File: config.mk
export PLATFORM = asap7
export DESIGN_NAME = capture_cmd_sequencer
export DESIGN_NICKNAME = d
export VERILOG_FILES = /design/src/rtl/capture_cmd_sequencer.sv
export SDC_FILE = /design/constraint.sdc
export NUM_CORES = 1
export LEC_CHECK = 0
export BUFFER_PORTS_ARGS = -buffer_cell BUFx2_ASAP7_75t_R
export CAP_MARGIN = 30
export CORE_UTILIZATION = 50
export CORNER = BC
export DETAILED_ROUTE_END_ITERATION = 6
export HOLD_SLACK_MARGIN = 6.0
export PLACE_DENSITY = 0.77
export SKIP_LAST_GASP = 1
export SLEW_MARGIN = 20
export SYNTH_ARGS = -nofsm -noshare
export SYNTH_HDL_FRONTEND = slang
export SYNTH_SLANG_ARGS = --single-unit
export TNS_END_PERCENT = 20
File: constraint.sdc
# times in ps, capacitances in fF
create_clock -name clk -period 384 [get_ports clk]
set_input_delay 76.8 -clock clk [delete_from_list [all_inputs] [get_ports clk]]
set_output_delay 76.8 -clock clk [all_outputs]
set_load 1 [all_outputs]
File: src/rtl/capture_cmd_sequencer.sv
// Host-side sequencer for a logic-analyzer capture core: turns host operations into
// strobed command/ACK handshakes on the core's command bus, with startup delay and ack timeout.
module capture_cmd_sequencer #(
    parameter int STARTUP_DELAY_CLKS = 50,
    parameter int ACK_TIMEOUT_CLKS   = 1024
) (
    input  logic        clk,
    input  logic        reset,
    input  logic        req_valid,
    input  logic [1:0]  req_op,
    input  logic [31:0] pre_trigger_count,
    input  logic [31:0] total_sample_count,
    output logic        req_ready,
    output logic        done,
    output logic        error,
    output logic [31:0] result,
    output logic [7:0]  command,
    output logic        commandStrobe,
    output logic [7:0]  regIn0,
    output logic [7:0]  regIn1,
    output logic [7:0]  regIn2,
    output logic [7:0]  regIn3,
    output logic [7:0]  regIn4,
    output logic [7:0]  regIn5,
    output logic [7:0]  regIn6,
    output logic [7:0]  regIn7,
    input  logic [7:0]  regOut0,
    input  logic [7:0]  regOut1,
    input  logic [7:0]  regOut2,
    input  logic [7:0]  regOut3,
    input  logic [7:0]  status
);
    // Counter widths leave headroom so the "+1" compare never wraps.
    localparam int SW = $clog2(STARTUP_DELAY_CLKS + 2);
    localparam int TW = $clog2(ACK_TIMEOUT_CLKS + 2);

    localparam logic [7:0] CMD_NOP        = 8'h00;
    localparam logic [7:0] CMD_START      = 8'h01;
    localparam logic [7:0] CMD_ABORT      = 8'h02;
    localparam logic [7:0] CMD_BUF_CFG    = 8'h04;
    localparam logic [7:0] CMD_READ_SIZE  = 8'h06;
    localparam logic [7:0] CMD_ACK        = 8'h08;
    localparam logic [7:0] CMD_READ_TRIG  = 8'h10;

    localparam logic [1:0] OP_CONFIG_START = 2'd0;
    localparam logic [1:0] OP_ABORT        = 2'd1;
    localparam logic [1:0] OP_READ_SIZE    = 2'd2;
    localparam logic [1:0] OP_READ_TRIG    = 2'd3;

    typedef enum logic [3:0] {
        ST_STARTUP,
        ST_IDLE,
        ST_LOAD,
        ST_STROBE,
        ST_WAIT_ACK,
        ST_SEND_ACK,
        ST_WAIT_CLR,
        ST_FINISH,
        ST_FAIL
    } state_t;

    state_t         r_state;
    logic [SW-1:0]  r_startup_cnt;
    logic [TW-1:0]  r_tmo_cnt;
    logic [1:0]     r_op;
    logic           r_step;
    logic [7:0]     r_command;
    logic           r_strobe;
    logic [31:0]    r_total;
    logic [31:0]    r_pre;
    logic [31:0]    r_result;
    logic           r_ready;
    logic           r_done;
    logic           r_error;

    logic [SW-1:0]  w_startup_nxt;
    logic           w_startup_done;
    logic [TW-1:0]  w_tmo_nxt;
    logic           w_tmo_expired;
    logic           w_accept;
    logic           w_cfg_bad;
    logic           w_ack;
    logic           w_is_read;
    logic           w_more;
    logic [7:0]     w_first_cmd;
    logic           w_unused_status;

    assign w_startup_nxt   = r_startup_cnt + 1'b1;
    assign w_startup_done  = (w_startup_nxt >= SW'(STARTUP_DELAY_CLKS));
    assign w_tmo_nxt       = r_tmo_cnt + 1'b1;
    assign w_tmo_expired   = (w_tmo_nxt >= TW'(ACK_TIMEOUT_CLKS));
    assign w_accept        = req_valid && r_ready;
    assign w_cfg_bad       = (total_sample_count == 32'd0) || (total_sample_count < pre_trigger_count);
    assign w_ack           = status[3];
    assign w_is_read       = (r_op == OP_READ_SIZE) || (r_op == OP_READ_TRIG);
    // Only CONFIG_START has a second command (START) after BUFFER_CONFIGURE.
    assign w_more          = (r_op == OP_CONFIG_START) && !r_step;
    assign w_unused_status = ^{status[7:4], status[2:0]};

    always_comb begin
        w_first_cmd = CMD_NOP;
        case (req_op)
            OP_CONFIG_START: w_first_cmd = CMD_BUF_CFG;
            OP_ABORT:        w_first_cmd = CMD_ABORT;
            OP_READ_SIZE:    w_first_cmd = CMD_READ_SIZE;
            OP_READ_TRIG:    w_first_cmd = CMD_READ_TRIG;
            default:         w_first_cmd = CMD_NOP;
        endcase
    end

    always_ff @(posedge clk or posedge reset) begin
        if (reset) begin
            r_state       <= ST_STARTUP;
            r_startup_cnt <= '0;
            r_tmo_cnt     <= '0;
            r_op          <= OP_CONFIG_START;
            r_step        <= 1'b0;
            r_command     <= CMD_NOP;
            r_strobe      <= 1'b0;
            r_total       <= 32'd0;
            r_pre         <= 32'd0;
            r_result      <= 32'd0;
            r_ready       <= 1'b0;
            r_done        <= 1'b0;
            r_error       <= 1'b0;
        end else begin
            r_strobe <= 1'b0;
            r_done   <= 1'b0;
            r_error  <= 1'b0;
            case (r_state)
                ST_STARTUP: begin
                    r_startup_cnt <= w_startup_nxt;
                    if (w_startup_done) begin
                        r_state <= ST_IDLE;
                        r_ready <= 1'b1;
                    end
                end
                ST_IDLE: begin
                    if (w_accept) begin
                        r_ready <= 1'b0;
                        r_op    <= req_op;
                        r_step  <= 1'b0;
                        if (req_op == OP_CONFIG_START && w_cfg_bad) begin
                            r_state   <= ST_FAIL;
                            r_error   <= 1'b1;
                            r_command <= CMD_NOP;
                        end else begin
                            if (req_op == OP_CONFIG_START) begin
                                r_total <= total_sample_count;
                                r_pre   <= pre_trigger_count;
                            end
                            r_command <= w_first_cmd;
                            r_state   <= ST_LOAD;
                        end
                    end
                end
                ST_LOAD: begin
                    r_strobe <= 1'b1;
                    r_state  <= ST_STROBE;
                end
                ST_STROBE: begin
                    r_tmo_cnt <= '0;
                    r_state   <= ST_WAIT_ACK;
                end
                ST_WAIT_ACK: begin
                    if (w_ack) begin
                        if (w_is_read)
                            r_result <= {regOut3, regOut2, regOut1, regOut0};
                        r_command <= CMD_ACK;
                        r_strobe  <= 1'b1;
                        r_state   <= ST_SEND_ACK;
                    end else if (w_tmo_expired) begin
                        r_command <= CMD_NOP;
                        r_error   <= 1'b1;
                        r_state   <= ST_FAIL;
                    end else begin
                        r_tmo_cnt <= w_tmo_nxt;
                    end
                end
                ST_SEND_ACK: begin
                    r_tmo_cnt <= '0;
                    r_state   <= ST_WAIT_CLR;
                end
                ST_WAIT_CLR: begin
                    if (!w_ack) begin
                        if (w_more) begin
                            r_step    <= 1'b1;
                            r_command <= CMD_START;
                            r_state   <= ST_LOAD;
                        end else begin
                            r_command <= CMD_NOP;
                            r_done    <= 1'b1;
                            r_state   <= ST_FINISH;
                        end
                    end else if (w_tmo_expired) begin
                        r_command <= CMD_NOP;
                        r_error   <= 1'b1;
                        r_state   <= ST_FAIL;
                    end else begin
                        r_tmo_cnt <= w_tmo_nxt;
                    end
                end
                ST_FINISH, ST_FAIL: begin
                    r_state <= ST_IDLE;
                    r_ready <= 1'b1;
                end
                default: begin
                    r_command <= CMD_NOP;
                    r_state   <= ST_IDLE;
                    r_ready   <= 1'b1;
                end
            endcase
        end
    end

    assign req_ready     = r_ready;
    assign done          = r_done;
    assign error         = r_error;
    assign result        = r_result;
    assign command       = r_command;
    assign commandStrobe = r_strobe;
    assign regIn0        = r_total[7:0];
    assign regIn1        = r_total[15:8];
    assign regIn2        = r_total[23:16];
    assign regIn3        = r_total[31:24];
    assign regIn4        = r_pre[7:0];
    assign regIn5        = r_pre[15:8];
    assign regIn6        = r_pre[23:16];
    assign regIn7        = r_pre[31:24];

endmodule

File: asap7_excerpts/config.mk
# From asap7/config.mk (excerpt)
# The design's config.mk overrides what is set with ?=.
export DONT_USE_CELLS          = *x1p*_ASAP7* *xp*_ASAP7*
export DONT_USE_CELLS          += SDF* ICG*
export PLACE_DENSITY ?= 0.60
export MIN_ROUTING_LAYER       ?= M2
export MIN_CLK_ROUTING_LAYER   ?= M4
export MAX_ROUTING_LAYER       ?= M7
File: asap7_excerpts/tech.lef
# From asap7/lef/asap7_tech_1x_201209.lef (excerpt)
LAYER M2
  TYPE ROUTING ;
  DIRECTION HORIZONTAL ;
  WIDTH 0.018 ;
  PITCH 0.045 0.036 ;
END M2
LAYER M3
  TYPE ROUTING ;
  DIRECTION VERTICAL ;
  PITCH 0.036 ;
  WIDTH 0.018 ;
END M3
LAYER M4
  TYPE ROUTING ;
  DIRECTION HORIZONTAL ;
  PITCH 0.048 ;
  WIDTH 0.024 ;
END M4
LAYER M5
  TYPE ROUTING ;
  DIRECTION VERTICAL ;
  PITCH 0.048 ;
  WIDTH 0.024 ;
END M5
LAYER M6
  TYPE ROUTING ;
  DIRECTION HORIZONTAL ;
  PITCH 0.064 ;
  WIDTH 0.032 ;
END M6
LAYER M7
  TYPE ROUTING ;
  DIRECTION VERTICAL ;
  PITCH 0.064 ;
  WIDTH 0.032 ;
  TYPE ROUTING ;
  DIRECTION VERTICAL ;
END M7
# From asap7/lef/asap7sc7p5t_28_R_1x_220121a.lef (excerpt)
SITE asap7sc7p5t
  CLASS CORE ;
  SIZE 0.054 BY 0.270 ;
END asap7sc7p5t
File: asap7_excerpts/setRC.tcl
# From asap7/setRC.tcl (excerpt)
# kohm/um and fF/um, for estimates until the routed wires are extracted.
set_layer_rc -layer M2 -resistance 4.62311E-02 -capacitance 1.84542E-01
set_layer_rc -layer M3 -resistance 3.63251E-02 -capacitance 1.53955E-01
set_layer_rc -layer M4 -resistance 2.03083E-02 -capacitance 1.89434E-01
set_layer_rc -layer M5 -resistance 1.93005E-02 -capacitance 1.71593E-01
set_layer_rc -layer M6 -resistance 1.18619E-02 -capacitance 1.76146E-01
set_layer_rc -layer M7 -resistance 1.25311E-02 -capacitance 1.47030E-01
set_wire_rc -signal -resistance 3.23151E-02 -capacitance 1.73323E-01
set_wire_rc -clock -resistance 5.13971E-02 -capacitance 1.44549E-01
File: asap7_excerpts/cells.lib
/* Excerpt of the cell library that the flow read, with its values unchanged. Cells: for some kinds
   of gate, the type with the most total area after synthesis of the first run. It also covers part
   of the worst setup path after layout of the first run. Delay tables are given for some arcs of
   that path, cut to the rows and columns near its slews and loads. Of an arc's conditions, only
   those that set its delay on the path are kept. Units and nominal conditions, the same in each
   file, are given once. Other cells, attributes and tables are omitted. */
/* asap7/lib/NLDM/asap7sc7p5t_AO_RVT_FF_nldm_211120.lib.gz */
library (asap7sc7p5t_AO_RVT_FF_nldm_211120) {
  delay_model : table_lookup;
  capacitive_load_unit (1,ff);
  leakage_power_unit : "1pW";
  time_unit : "1ps";
  voltage_unit : "1V";
  nom_temperature : 0;
  nom_voltage : 0.77;
  operating_conditions (PVT_0P77V_0C) {
    process : 1;
    temperature : 0;
    voltage : 0.77;
  }
  lu_table_template (delay_template_7x7_x1) {
    variable_1 : input_net_transition;
    variable_2 : total_output_net_capacitance;
  }
  cell (AO31x2_ASAP7_75t_R) {
    area : 0.23328;
    pin (Y) {
      direction : output;
      function : "(A1 * A2 * A3) + (B)";
      timing () {
        related_pin : "B";
        timing_sense : positive_unate;
        timing_type : combinational;
        when : "(A1 * A2 * !A3)";
        cell_fall (delay_template_7x7_x1) {
          index_1 ("10, 20");
          index_2 ("11.52, 23.04");
          values ( \
            "29.0265, 42.5144", \
            "32.0202, 45.5088" \
          );
        }
      }
    }
    pin (A1) {
      direction : input;
      capacitance : 1.23661;
    }
    pin (A2) {
      direction : input;
      capacitance : 1.15767;
    }
    pin (A3) {
      direction : input;
      capacitance : 1.1476;
    }
    pin (B) {
      direction : input;
      capacitance : 0.995971;
    }
  }
}
/* asap7/lib/NLDM/asap7sc7p5t_INVBUF_RVT_FF_nldm_220122.lib.gz */
library (asap7sc7p5t_INVBUF_RVT_FF_nldm_211120) {
  lu_table_template (delay_template_7x7_x1) {
    variable_1 : input_net_transition;
    variable_2 : total_output_net_capacitance;
  }
  cell (BUFx6f_ASAP7_75t_R) {
    area : 0.1458;
    pin (Y) {
      direction : output;
      function : "A";
      timing () {
        related_pin : "A";
        timing_sense : positive_unate;
        timing_type : combinational;
        cell_fall (delay_template_7x7_x1) {
          index_1 ("20, 40, 80");
          index_2 ("23.04, 46.08, 92.16");
          values ( \
            "25.6444, 34.9128, 53.1437", \
            "30.38, 39.6808, 57.9089", \
            "37.1106, 46.4456, 64.7215" \
          );
        }
      }
    }
    pin (A) {
      direction : input;
      capacitance : 1.33316;
    }
  }
  cell (INVx1_ASAP7_75t_R) {
    area : 0.04374;
    leakage_power () {
      value : 32.6162;
    }
    pin (Y) {
      direction : output;
      function : "!A";
    }
    pin (A) {
      direction : input;
      capacitance : 0.683716;
    }
  }
  cell (INVx2_ASAP7_75t_R) {
    area : 0.05832;
    pin (Y) {
      direction : output;
      function : "!A";
      timing () {
        related_pin : "A";
        timing_sense : negative_unate;
        timing_type : combinational;
        cell_fall (delay_template_7x7_x1) {
          index_1 ("10, 20, 40");
          index_2 ("1.44, 2.88");
          values ( \
            "5.5889, 7.70026", \
            "7.02784, 9.84565", \
            "8.81972, 12.6278" \
          );
        }
      }
    }
    pin (A) {
      direction : input;
      capacitance : 1.32045;
    }
  }
}
/* asap7/lib/NLDM/asap7sc7p5t_OA_RVT_FF_nldm_211120.lib.gz */
library (asap7sc7p5t_OA_RVT_FF_nldm_211120) {
  lu_table_template (delay_template_7x7_x1) {
    variable_1 : input_net_transition;
    variable_2 : total_output_net_capacitance;
  }
  cell (OA21x2_ASAP7_75t_R) {
    area : 0.10206;
    leakage_power () {
      value : 118.393;
    }
    pin (Y) {
      direction : output;
      function : "(A1 * B) + (A2 * B)";
      timing () {
        related_pin : "B";
        timing_sense : positive_unate;
        timing_type : combinational;
        when : "(A1 * !A2)";
        cell_rise (delay_template_7x7_x1) {
          index_1 ("10, 20");
          index_2 ("1.44, 2.88");
          values ( \
            "17.1387, 19.688", \
            "18.9316, 21.4773" \
          );
        }
      }
    }
    pin (A1) {
      direction : input;
      capacitance : 0.618357;
    }
    pin (A2) {
      direction : input;
      capacitance : 0.64849;
    }
    pin (B) {
      direction : input;
      capacitance : 0.636321;
    }
  }
}
/* asap7/lib/NLDM/asap7sc7p5t_SIMPLE_RVT_FF_nldm_211120.lib.gz */
library (asap7sc7p5t_SIMPLE_RVT_FF_nldm_250407) {
  lu_table_template (delay_template_7x7) {
    variable_1 : input_net_transition;
    variable_2 : total_output_net_capacitance;
  }
  cell (NAND2x1_ASAP7_75t_R) {
    area : 0.08748;
    cell_leakage_power : 73.0228;
    leakage_power () {
      value : 73.0228;
    }
    pin (Y) {
      direction : output;
      function : "(!A) + (!B)";
      timing () {
        related_pin : "B";
        timing_sense : negative_unate;
        timing_type : combinational;
        cell_rise (delay_template_7x7) {
          index_1 ("20, 40, 80, 160");
          index_2 ("0.72, 1.44, 2.88");
          values ( \
            "10.0462, 12.84, 17.2648", \
            "13.3297, 16.99, 22.7989", \
            "18.2496, 23.0692, 30.6842", \
            "25.8527, 32.0535, 42.1948" \
          );
        }
      }
    }
    pin (A) {
      direction : input;
      capacitance : 1.07898;
    }
    pin (B) {
      direction : input;
      capacitance : 1.08055;
    }
  }
  cell (OR3x2_ASAP7_75t_R) {
    area : 0.10206;
    pin (Y) {
      direction : output;
      function : "(A) + (B) + (C)";
      timing () {
        related_pin : "C";
        timing_sense : positive_unate;
        timing_type : combinational;
        cell_fall (delay_template_7x7) {
          index_1 ("10, 20, 40");
          index_2 ("1.44, 2.88, 5.76");
          values ( \
            "25.3237, 28.2422, 32.9567", \
            "27.023, 29.9376, 34.6591", \
            "29.9781, 32.9546, 37.7433" \
          );
        }
      }
    }
    pin (A) {
      direction : input;
      capacitance : 0.654571;
    }
    pin (B) {
      direction : input;
      capacitance : 0.613134;
    }
    pin (C) {
      direction : input;
      capacitance : 0.643408;
    }
  }
}
/* asap7/lib/NLDM/asap7sc7p5t_SEQ_RVT_FF_nldm_220123.lib */
library (asap7sc7p5t_SEQ_RVT_FF_nldm_220123) {
  lu_table_template (delay_template_7x7) {
    variable_1 : input_net_transition;
    variable_2 : total_output_net_capacitance;
  }
  cell (DFFASRHQNx1_ASAP7_75t_R) {
    area : 0.37908;
    leakage_power () {
      value : 190.671;
    }
    pin (QN) {
      direction : output;
      function : "IQN";
      timing () {
        related_pin : "CLK";
        timing_sense : non_unate;
        timing_type : rising_edge;
        cell_fall (delay_template_7x7) {
          index_1 ("5, 10, 20");
          index_2 ("5.76, 11.52, 23.04");
          values ( \
            "56.3899, 71.9257, 99.6584", \
            "57.9249, 73.4601, 101.169", \
            "60.73, 76.2625, 103.966" \
          );
        }
      }
    }
    pin (CLK) {
      direction : input;
      capacitance : 0.503152;
    }
    pin (D) {
      direction : input;
      capacitance : 0.623429;
    }
    pin (RESETN) {
      direction : input;
      capacitance : 0.802909;
    }
    pin (SETN) {
      direction : input;
      capacitance : 1.16446;
    }
    ff (IQN,IQNN) {
      clear : "!SETN";
      clocked_on : "CLK";
      next_state : "!D";
      preset : "!RESETN";
    }
  }
}
# After elaboration in Yosys (flattened, before gate mapping)
# Index checks and enable logic that the tools add are counted.
# totals
regBits	132
output_inout_bits	108
# op_classes
n_addsub	2
order_cmp	3
eq_ne	19
n_mux	37
bitwise	3
n_reduce_logical	23
# op_table
op	n
one-hot mux 8 bit (4 select lines)	2
2-to-1 mux 8 bit	5
2-to-1 mux 11 bit	3
one-hot mux 11 bit (3 select lines)	1
zero test 32 bit	1
< comparator 32 bit	1
one-hot mux 4 bit (7 select lines)	1
2-to-1 mux 4 bit	6
== test 4 x 3 -> 1 bit, second input constant	4
2-to-1 mux 1 bit	14
inequality test 2 bit, second input constant	6
adder 11 x 1 -> 11 bit, second input constant	1
>= comparator 11 bit, second input constant	1
AND reduction 3 bit	3
== test 2 bit, second input constant	4
== test 4 x 2 -> 1 bit, second input constant	2
AND reduction 4 bit	2
adder 6 x 1 -> 6 bit, second input constant	1
>= comparator 6 bit, second input constant	1
one-hot mux 1 bit (3 select lines)	2
AND reduction 2 bit	3
OR reduction 6 bit	1
OR reduction 5 bit	1
== test 4 x 1 -> 1 bit, second input constant	1
other kinds (13)	20

# Logic depth before layout (Yosys ltp)
# Gate-level depths: netlist of the first run.
# logic_depth
ltp_word	6
ltp_mapped	11
depth_no_buf	8

# Worst setup path before layout of the first run
# No wires, ideal clock.
# synth_path
kind	in2reg
startpoint	input total_sample_count[29]
endpoint	register r_pre[0]
setup_time_ps	14.6
arrival_time_ps	263.8
path_slack_ps	105.5
cell_stages	10
n_path_buf	2
cell_sequence	XNOR2x2 -> AND4x1 -> AND4x1 -> AND4x1 -> OAI21x1 -> AO31x2 -> BUFx12f -> BUFx12f -> NAND2x1 -> OA21x2
# synth_between
elab_chain_cells	5
word_cells_on_any_way	6
# synth_rtl
item	line_no	source
start, declared	12	input logic [31:0] total_sample_count,
< comparator 32 bit / zero test 32 bit (equally long branches)	93	assign w_cfg_bad = (total_sample_count == 32'd0) || (total_sample_count < pre_trigger_count);
logical OR 1 bit (*)	93	
logical AND 1 bit (*)	143	if (req_op == OP_CONFIG_START && w_cfg_bad) begin
NOT 1 bit (no source line) (*)	-	
AND reduction 4 bit (no source line) (*)	-	
end signal, assigned	150	r_pre <= pre_trigger_count;
end, declared	70	logic [31:0] r_pre;
# Every way passes the cells marked *; elsewhere a longest branch is shown, timed or not.
# A chain may end at the register's enable or synchronous reset.

# Worst setup path after layout of the first run
# layout_path
startpoint	register r_state[0]
endpoint	register r_total[21]
# layout_between
elab_chain_cells	2
# layout_rtl
item	line_no	source
start, declared	62	state_t r_state;
start signal, assigned	113	r_state <= ST_STARTUP;
start signal, assigned	134	r_state <= ST_IDLE;
start signal, assigned	144	r_state <= ST_FAIL;
== test 4 x 1 -> 1 bit	130	case (r_state)
AND reduction 4 bit (no source line)	-	
end signal, assigned	149	r_total <= total_sample_count;
end, declared	69	logic [31:0] r_total;
# No other way between the ends.

# Use of the excerpt's cells after synthesis of the first run
# synth_cells_by_type
lib_cell	n	area_um2
DFFASRHQNx1	132	50.039
OA21x2	109	11.125
INVx1	169	7.392
NAND2x1	73	6.386
AO31x2	2	0.467
BUFx6f	1	0.146
OR3x2	1	0.102
INVx2	1	0.058
other types (35)	253	28.241
all cells	741	103.955

# Cell delays on the worst setup path of the routed design of the first run
# With extracted wires. A load is pins plus wire; the timer also models wire resistance, so a delay can differ from the table's value at that load.
# layout_launch
kind	reg2reg
launch_clk_at_ps	60.6
# layout_path_arcs
lib_cell	arc	edge_in_out	wire_delay_in_ps	input_transition_ps	fanout	output_load_fF	arc_delay_ps	out_arrival_ps
DFFASRHQNx1	CLK to QN	rise to fall	0.0	11.2	10	9.52	66.7	127.4
INVx1	A to Y	fall to rise	1.5	63.5	3	2.08	21.7	150.6
AND3x2	B to Y	rise to rise	0.1	27.1	4	3.86	29.2	179.9
INVx2	A to Y	rise to fall	0.2	18.8	3	2.23	8.3	188.3
OR3x2	C to Y	fall to fall	0.2	10.3	6	5.49	31.9	220.4
OR4x1	C to Y	fall to fall	1.2	22.1	1	1.59	31.3	252.8
AO31x2	B to Y	fall to fall	0.3	14.7	12	14.05	32.0	285.1
BUFx6f	A to Y	fall to fall	2.7	41.6	38	36.97	32.4	320.2
NAND2x1	B to Y	fall to rise	9.1	47.9	1	0.87	15.1	344.4
OA21x2	B to Y	rise to rise	0.1	16.6	1	0.80	17.2	361.6
# layout_path_end
arrival_time_ps	361.7
required_time_ps	431.5
path_slack_ps	69.8

==> results of run 1 <==
-- metrics by stage --
stage | std cells | total power, mW | setup slack (ps) | instance area (um2) | hold slack (ps)
5_1_grt | 1200 | 2.78 | 61.0 | 131 | 22.7
2_1_floorplan | 872 | 1.86 | 61.3 | 110 | 36.8
6_report | 1200 | 2.68 | 69.8 | 131 | 23.8
3_5_place_dp | 1168 | 2.17 | 53.7 | 126 | 39.1
4_1_cts | 1200 | 2.70 | 75.9 | 131 | 24.9
3_3_place_gp | 1167 | 2.16 | 55.4 | 125 | 37.9
-- cells in the final DEF, fill, tap and decap left out, types with 5 or more instances in the layout --
cell         synthesis  final
NOR2x1               5      5
AO32x1               5      5
AND3x1              10     10
AND4x1              12     12
BUFx2               11    209
XNOR2x2             24     24
NAND2x1             73     73
INVx3                1      6
BUFx10               0     16
AO22x1               8      8
INVx1              169    168
XOR2x2               5      5
OR4x1               10     10
OA21x2             109    109
TIEHIx1              1    132
OR2x2               14     14
AO21x1              53     53
INVx5                0      5
OR3x1               12     12
AND2x2              13     13
OA211x2             13     13
OAI21x1              9      9
DFFASRHQNx1        132    132
-- cells by family after synthesis --
group,after synthesis,share of synthesized area (%)
other,1,0.0421
AO/OA/AOI/OAI,217,22.1
XOR/XNOR,29,4.47
flip-flops,132,48.1
adder cells (fa/ha/maj),3,0.379
buffers and inverters,199,10.8
AND/OR/NAND/NOR,160,14.1
-- worst max-delay path: stages (launching register included) --
cell and delay [ps]:
DFFASRHQNx1 67, INVx1 22, AND3x2 29, INVx2 8, OR3x2 32, OR4x1 31
AO31x2 32, BUFx6f 32, NAND2x1 15, OA21x2 17
-- power by group --
group | leakage [nW] | internal (mW) | total [mW] | switching [mW]
registers | 15.9 | 0.839 | 0.993 | 0.155
logic | 49.5 | 0.655 | 1.17 | 0.510
clock network | 4.40 | 0.291 | 0.526 | 0.235
-- registers in the layout (all words and copies together), names as in the netlist --
register,cells
r_step,1
r_startup_cnt,6
r_pre,32
done,1
command,8
r_op,2
error,1
req_ready,1
r_state,4
commandStrobe,1
r_tmo_cnt,11
r_total,32
result,32
-- routing by layer --
layer,global-route usage (%),up-vias
M4,4.87,115
M3,18.8,481
M7,0,-
M2,22.6,4123
M5,3.17,2
M1,-,2934
M6,0,0
-- path summary, 6_finish.rpt --
path / startpoint / endpoint / slack (ps)
max in group asynchronous: reset / r_pre[26]$_DFFE_PP0P_ / 294
max: r_state[0]$_DFFE_PP0P_ / r_total[21]$_DFFE_PP0P_ / 70
max reg2reg: r_state[0]$_DFFE_PP0P_ / r_total[21]$_DFFE_PP0P_ / 70
min in group clk: regOut1[7] / result[15]$_DFFE_PP0P_ / 28
min reg2reg: command[2]$_DFFE_PP0P_ / command[2]$_DFFE_PP0P_ / 40
min: reset / r_total[14]$_DFFE_PP0P_ / 24
-- layout make-up --
| class | instances | area share [%] |
|---|---|---|
| Tap cell | 106 | 2.36 |
| Inverter | 171 | 5.78 |
| Tie cell | 132 | 4.42 |
| Clock inverter | 13 | 1.06 |
| Clock buffer | 19 | 2.84 |
| Multi-Input combinational cell | 409 | 32.7 |
| Timing Repair Buffer | 218 | 12.6 |
| Sequential cell | 132 | 38.3 |
==> flow_results.xml, run 1 <==
<?xml version="1.0" encoding="UTF-8"?>
<metrics>
  <group name="run_status">
    <metric name="run_status" unit="">finished clean</metric>
  </group>
  <group name="global_route">
    <metric name="grt_start_max_net_pins" unit="">50</metric>
    <metric name="grt_pass1_wl" unit="um">3480</metric>
    <metric name="total_grt_usage" unit="%">9.95</metric>
    <metric name="global_route_total_overflow" unit="">0</metric>
    <metric name="vias_in_the_first_global_route" unit="">7256</metric>
  </group>
  <group name="min_path">
    <metric name="hp-class" unit="">input port to asynchronous set/reset pin</metric>
  </group>
  <group name="routing">
    <metric name="route.detailed.drc" unit="">0</metric>
    <metric name="routedLengthm2" unit="um">761</metric>
    <metric name="avgRoutedWirePerCell" unit="um">1.82</metric>
    <metric name="routed_via_density" unit="">6.38</metric>
    <metric name="drt_first_pass_iters" unit="">3</metric>
    <metric name="m4WireLength" unit="um">304</metric>
    <metric name="wl_m3" unit="um">1010</metric>
    <metric name="drt_wl_total" unit="um">2180</metric>
    <metric name="via_count" unit="">7655</metric>
    <metric name="drt_iter0_drcs" unit="">180</metric>
    <metric name="ant_nets" unit="">0</metric>
  </group>
  <group name="timing">
    <metric name="clock-skew-final" unit="ps">3.21</metric>
    <metric name="transition_time_at_the_pin_with_the_least_slew_margin" unit="ps">173</metric>
    <metric name="finalHoldViolCount" unit="">0</metric>
    <metric name="finalSetupViolCount" unit="">0</metric>
    <metric name="grt_setup_unrepaired" unit="">no</metric>
    <metric name="totalNegativeSetupSlack" unit="ps">0</metric>
    <metric name="slew_violations" unit="">0</metric>
    <metric name="timing.final.crit_share" unit="%">81.8</metric>
    <metric name="timing.slew.headroom" unit="%">46.0</metric>
    <metric name="min_tclk_post_route" unit="ps">314</metric>
    <metric name="max_clock_freq" unit="MHz">3180</metric>
  </group>
  <group name="cts">
    <metric name="worst_skew_pair.late_latency" unit="ps">61</metric>
    <metric name="cts_root_buffer" unit="">BUFx4</metric>
    <metric name="cts.path.max_buffers" unit="">2</metric>
    <metric name="h_tree_level_count" unit="">4</metric>
    <metric name="tritoncts" unit="">built</metric>
    <metric name="cts.repair_timing.setup_buffer_count" unit="">0</metric>
    <metric name="cts_resized" unit="">0</metric>
    <metric name="cts_sinks" unit="">132</metric>
    <metric name="ctsHoldBuffers" unit="">0</metric>
    <metric name="clkSlewWorstSetupHoldPaths" unit="ps">12</metric>
    <metric name="cts_buffers" unit="">17</metric>
  </group>
  <group name="layout">
    <metric name="final_nets" unit="">1190</metric>
    <metric name="num-fill-cells" unit="">1139</metric>
    <metric name="flow.area_growth_from_synthesis" unit="%">25.8</metric>
    <metric name="antenna_cells_inserted" unit="">0</metric>
    <metric name="finalCoreUtilization" unit="%">63.6</metric>
    <metric name="multi_input_comb_area" unit="um2">42.7</metric>
    <metric name="final_layout_size_suffix_gt1_share" unit="%">40.8</metric>
    <metric name="area.sequential" unit="um2">50.0</metric>
  </group>
  <group name="floorplanning">
    <metric name="pin_count" unit="">217</metric>
    <metric name="initial_utilization" unit="%">50.6</metric>
    <metric name="die_width" unit="um">16.4</metric>
    <metric name="floorplan.rows" unit="">53</metric>
    <metric name="floorplan.die_area" unit="um2">270</metric>
    <metric name="design.core.area" unit="um2">206</metric>
    <metric name="floorplan.die.height" unit="um">16.4</metric>
  </group>
  <group name="synth">
    <metric name="netlist.area_leader.share" unit="%">48.1</metric>
    <metric name="yosysTopAreaCell" unit="">DFFASRHQNx1</metric>
    <metric name="synth_area_per_cell" unit="um2">0.140</metric>
    <metric name="yosys_warnings" unit="">1</metric>
    <metric name="dominantRegCellSynth" unit="">DFFASRHQNx1</metric>
    <metric name="post_synth_main_area_contributors" unit="">DFFASRHQNx1 (48%), OA21x2 (11%), INVx1 (7.1%), NAND2x1 (6.1%), AO21x1 (4.5%)</metric>
    <metric name="synth_area" unit="um2">104</metric>
    <metric name="post_synth_num_cell_types" unit="">43</metric>
    <metric name="postSynthCellCount" unit="">741</metric>
    <metric name="share_of_the_yosys_chip_area_belonging_to_registers" unit="%">48.1</metric>
    <metric name="synthTopCellsByCount" unit="">INVx1 (169), DFFASRHQNx1 (132), OA21x2 (109), NAND2x1 (73), AO21x1 (53)</metric>
    <metric name="synthMostInstantiatedCell" unit="">INVx1</metric>
    <metric name="synth-async-reset-ratio" unit="%">100</metric>
    <metric name="ys_seq_elements" unit="">132</metric>
  </group>
  <group name="power">
    <metric name="power.density_cell_area" unit="mW/mm2">20500</metric>
    <metric name="power.leakage" unit="nW">69.8</metric>
    <metric name="vdd.ir_drop.worst" unit="uV">4990</metric>
  </group>
  <group name="setup_path">
    <metric name="critPathKind" unit="">register to register</metric>
    <metric name="timing.critical_path.required" unit="ps">431</metric>
    <metric name="r2r.worst_path.cells" unit="">9</metric>
    <metric name="timing.critical_path.from_type" unit="">register</metric>
    <metric name="critPathArrivalTime" unit="ps">362</metric>
    <metric name="critPathMaxFanout" unit="">38</metric>
    <metric name="crit_path_end_kind" unit="">register</metric>
  </group>
  <group name="placement">
    <metric name="gp_routability_congestion" unit="">0.561</metric>
    <metric name="dp.final_hpwl" unit="um">1660</metric>
    <metric name="port-buffer-count" unit="">209</metric>
  </group>
  <group name="job">
    <metric name="max-cap-violations" unit="">0</metric>
  </group>
</metrics>
Note: power is estimated with default switching activity, not from simulation.
==> run 2, diff against run 1 <==
clock period = 295 ps   (was 384 ps; I/O delays follow)
==> flow_results.xml, run 2 (same netlist as run 1, synthesis figures left out) <==
<?xml version="1.0" encoding="UTF-8"?>
<metrics>
  <group name="layout">
    <metric name="finalCoreUtilization" unit="%">63.9</metric>
    <metric name="final_nets" unit="">1204</metric>
    <metric name="leading_cell_types_in_the_layout_fill_and_taps_excluded" unit="">BUFx2 (209), INVx1 (168), DFFASRHQNx1 (132), TIEHIx1 (132), OA21x2 (109)</metric>
    <metric name="antenna_cells_inserted" unit="">0</metric>
    <metric name="most_common_cell_after_layout_fill_and_taps_aside" unit="">BUFx2</metric>
    <metric name="flow.area_growth_from_synthesis" unit="%">26.4</metric>
    <metric name="final-instance-count-excl-fill" unit="">1212</metric>
    <metric name="final_layout_size_suffix_gt1_share" unit="%">41.4</metric>
  </group>
  <group name="cts">
    <metric name="worst_skew_pair.late_latency" unit="ps">62</metric>
    <metric name="cts_resized" unit="">0</metric>
    <metric name="cts.path.max_buffers" unit="">2</metric>
    <metric name="h_tree_level_count" unit="">4</metric>
    <metric name="tritoncts" unit="">built</metric>
    <metric name="cts_root_buffer" unit="">BUFx4</metric>
    <metric name="cts_buffers" unit="">17</metric>
    <metric name="cts_sinks" unit="">132</metric>
    <metric name="clkSlewWorstSetupHoldPaths" unit="ps">12</metric>
    <metric name="ctsHoldBuffers" unit="">0</metric>
    <metric name="cts.repair_timing.setup_buffer_count" unit="">0</metric>
  </group>
  <group name="job">
    <metric name="max-cap-violations" unit="">0</metric>
  </group>
  <group name="routing">
    <metric name="avgRoutedWirePerCell" unit="um">1.79</metric>
    <metric name="ant_nets" unit="">0</metric>
    <metric name="route.detailed.drc" unit="">0</metric>
    <metric name="drt_iter0_drcs" unit="">195</metric>
    <metric name="routed_via_density" unit="">6.38</metric>
    <metric name="drt_wl_total" unit="um">2170</metric>
    <metric name="drt_first_pass_iters" unit="">4</metric>
    <metric name="via_count" unit="">7728</metric>
  </group>
  <group name="global_route">
    <metric name="grt_pass1_wl" unit="um">3470</metric>
    <metric name="total_grt_usage" unit="%">9.95</metric>
    <metric name="global_route_total_overflow" unit="">0</metric>
    <metric name="vias_in_the_first_global_route" unit="">7266</metric>
    <metric name="grt_start_max_net_pins" unit="">45</metric>
  </group>
  <group name="setup_path">
    <metric name="cp_cell_sequence" unit="">AND2x4, AND3x2, INVx2, OR3x2, OR4x1, AO31x2, BUFx3, NAND2x1, OA21x2</metric>
    <metric name="crit_buf_inv" unit="">2</metric>
    <metric name="cpMaxStageDelayCell" unit="">DFFASRHQNx1</metric>
    <metric name="crit_path_end_kind" unit="">register</metric>
    <metric name="critPathKind" unit="">register to register</metric>
    <metric name="timing.critical_path.required" unit="ps">341</metric>
    <metric name="critPathMaxFanout" unit="">20</metric>
    <metric name="worst_path_largest_cell_delay" unit="ps">45</metric>
    <metric name="critPathArrivalTime" unit="ps">315</metric>
    <metric name="timing.critical_path.from_type" unit="">register</metric>
    <metric name="critical_path.top_delay_family" unit="">simple AND/OR/NAND/NOR gates</metric>
  </group>
  <group name="floorplanning">
    <metric name="floorplan.die.height" unit="um">16.4</metric>
    <metric name="floorplan.die_area" unit="um2">270</metric>
    <metric name="initial_utilization" unit="%">50.6</metric>
    <metric name="floorplan.rows" unit="">53</metric>
    <metric name="pin_count" unit="">217</metric>
    <metric name="die_width" unit="um">16.4</metric>
    <metric name="design.core.area" unit="um2">206</metric>
  </group>
  <group name="timing">
    <metric name="finalSetupViolCount" unit="">0</metric>
    <metric name="transition_time_at_the_pin_with_the_least_slew_margin" unit="ps">99.8</metric>
    <metric name="timing.final.crit_share" unit="%">91.2</metric>
    <metric name="max_clock_freq" unit="MHz">3720</metric>
    <metric name="min_tclk_post_route" unit="ps">269</metric>
    <metric name="timing.slew.headroom" unit="%">68.8</metric>
    <metric name="finalHoldViolCount" unit="">0</metric>
    <metric name="slew_violations" unit="">0</metric>
    <metric name="grt_setup_unrepaired" unit="">no</metric>
    <metric name="post-route-worst-setup-slack" unit="ps">25.9</metric>
    <metric name="clock-skew-final" unit="ps">4.22</metric>
    <metric name="totalNegativeSetupSlack" unit="ps">0</metric>
  </group>
  <group name="power">
    <metric name="power.density_cell_area" unit="mW/mm2">26600</metric>
    <metric name="total_power" unit="mW">3.50</metric>
    <metric name="vdd.ir_drop.worst" unit="uV">6880</metric>
    <metric name="power.leakage" unit="nW">70.9</metric>
  </group>
  <group name="placement">
    <metric name="port-buffer-count" unit="">209</metric>
    <metric name="place_inst" unit="">1182</metric>
    <metric name="dp.final_hpwl" unit="um">1660</metric>
    <metric name="place_ws" unit="ps">0.268</metric>
    <metric name="gp_routability_congestion" unit="">0.561</metric>
  </group>
  <group name="min_path">
    <metric name="hp-class" unit="">input port to register</metric>
  </group>
  <group name="run_status">
    <metric name="run_status" unit="">finished clean</metric>
  </group>
</metrics>
[run 2: cell types whose count changed in the layout (fill, tap and decap cells not counted), sizes merged]
cell     before  now
INV         183  182
CKINVDC       1    0
BUF         237  251
[run 2: path summary, 6_finish.rpt]
path	end	slack, ps	depth (start not counted)	start
setup / recovery	r_pre[7]$_DFFE_PP0P_	26	9	r_state[3]$_DFFE_PP0P_
hold / removal	result[24]$_DFFE_PP0P_	11	2	regOut3[0]
max in group asynchronous	r_startup_cnt[0]$_DFFE_PP0P_	201	3	reset
setup reg to reg	r_pre[7]$_DFFE_PP0P_	26	9	r_state[3]$_DFFE_PP0P_
hold reg to reg	r_step$_DFFE_PP0P_	39	1	r_step$_DFFE_PP0P_
min in group asynchronous	r_total[14]$_DFFE_PP0P_	18	2	reset
[run 2: cell type report]
| type | instances | area, um2 |
|---|---|---|
| Fill cell | 1137 | 74.1 |
| Tie cell | 132 | 5.77 |
| Inverter | 171 | 7.55 |
| Sequential cell | 132 | 50.0 |
| Multi-Input combinational cell | 409 | 42.7 |
| Tap cell | 106 | 3.09 |
| Clock buffer | 19 | 3.78 |
| Clock inverter | 11 | 0.962 |
| Timing Repair Buffer | 232 | 17.5 |
[run 2: power breakdown]
group	switching, mW	internal (mW)
combinational	0.685	0.864
sequential	0.181	1.09
clock	0.292	0.380
total	1.16	2.34
[run 2: routing by layer]
layer | GRT usage (%) | routed length [um] | vias to the layer above
M7 | 0 | 0 | -
M6 | 0 | 0 | 0
M5 | 3.66 | 107 | 0
M2 | 22.5 | 757 | 4129
M1 | - | - | 2960
M4 | 4.49 | 284 | 118
M3 | 18.8 | 1020 | 521
[run 2: metrics by stage]
step	cell area, um2	hold slack (ps)
after floorplan	110	36.8
after global placement	127	38.0
after detailed placement	127	38.3
after CTS	131	9.36
after global routing	131	7.12
final	131	10.5
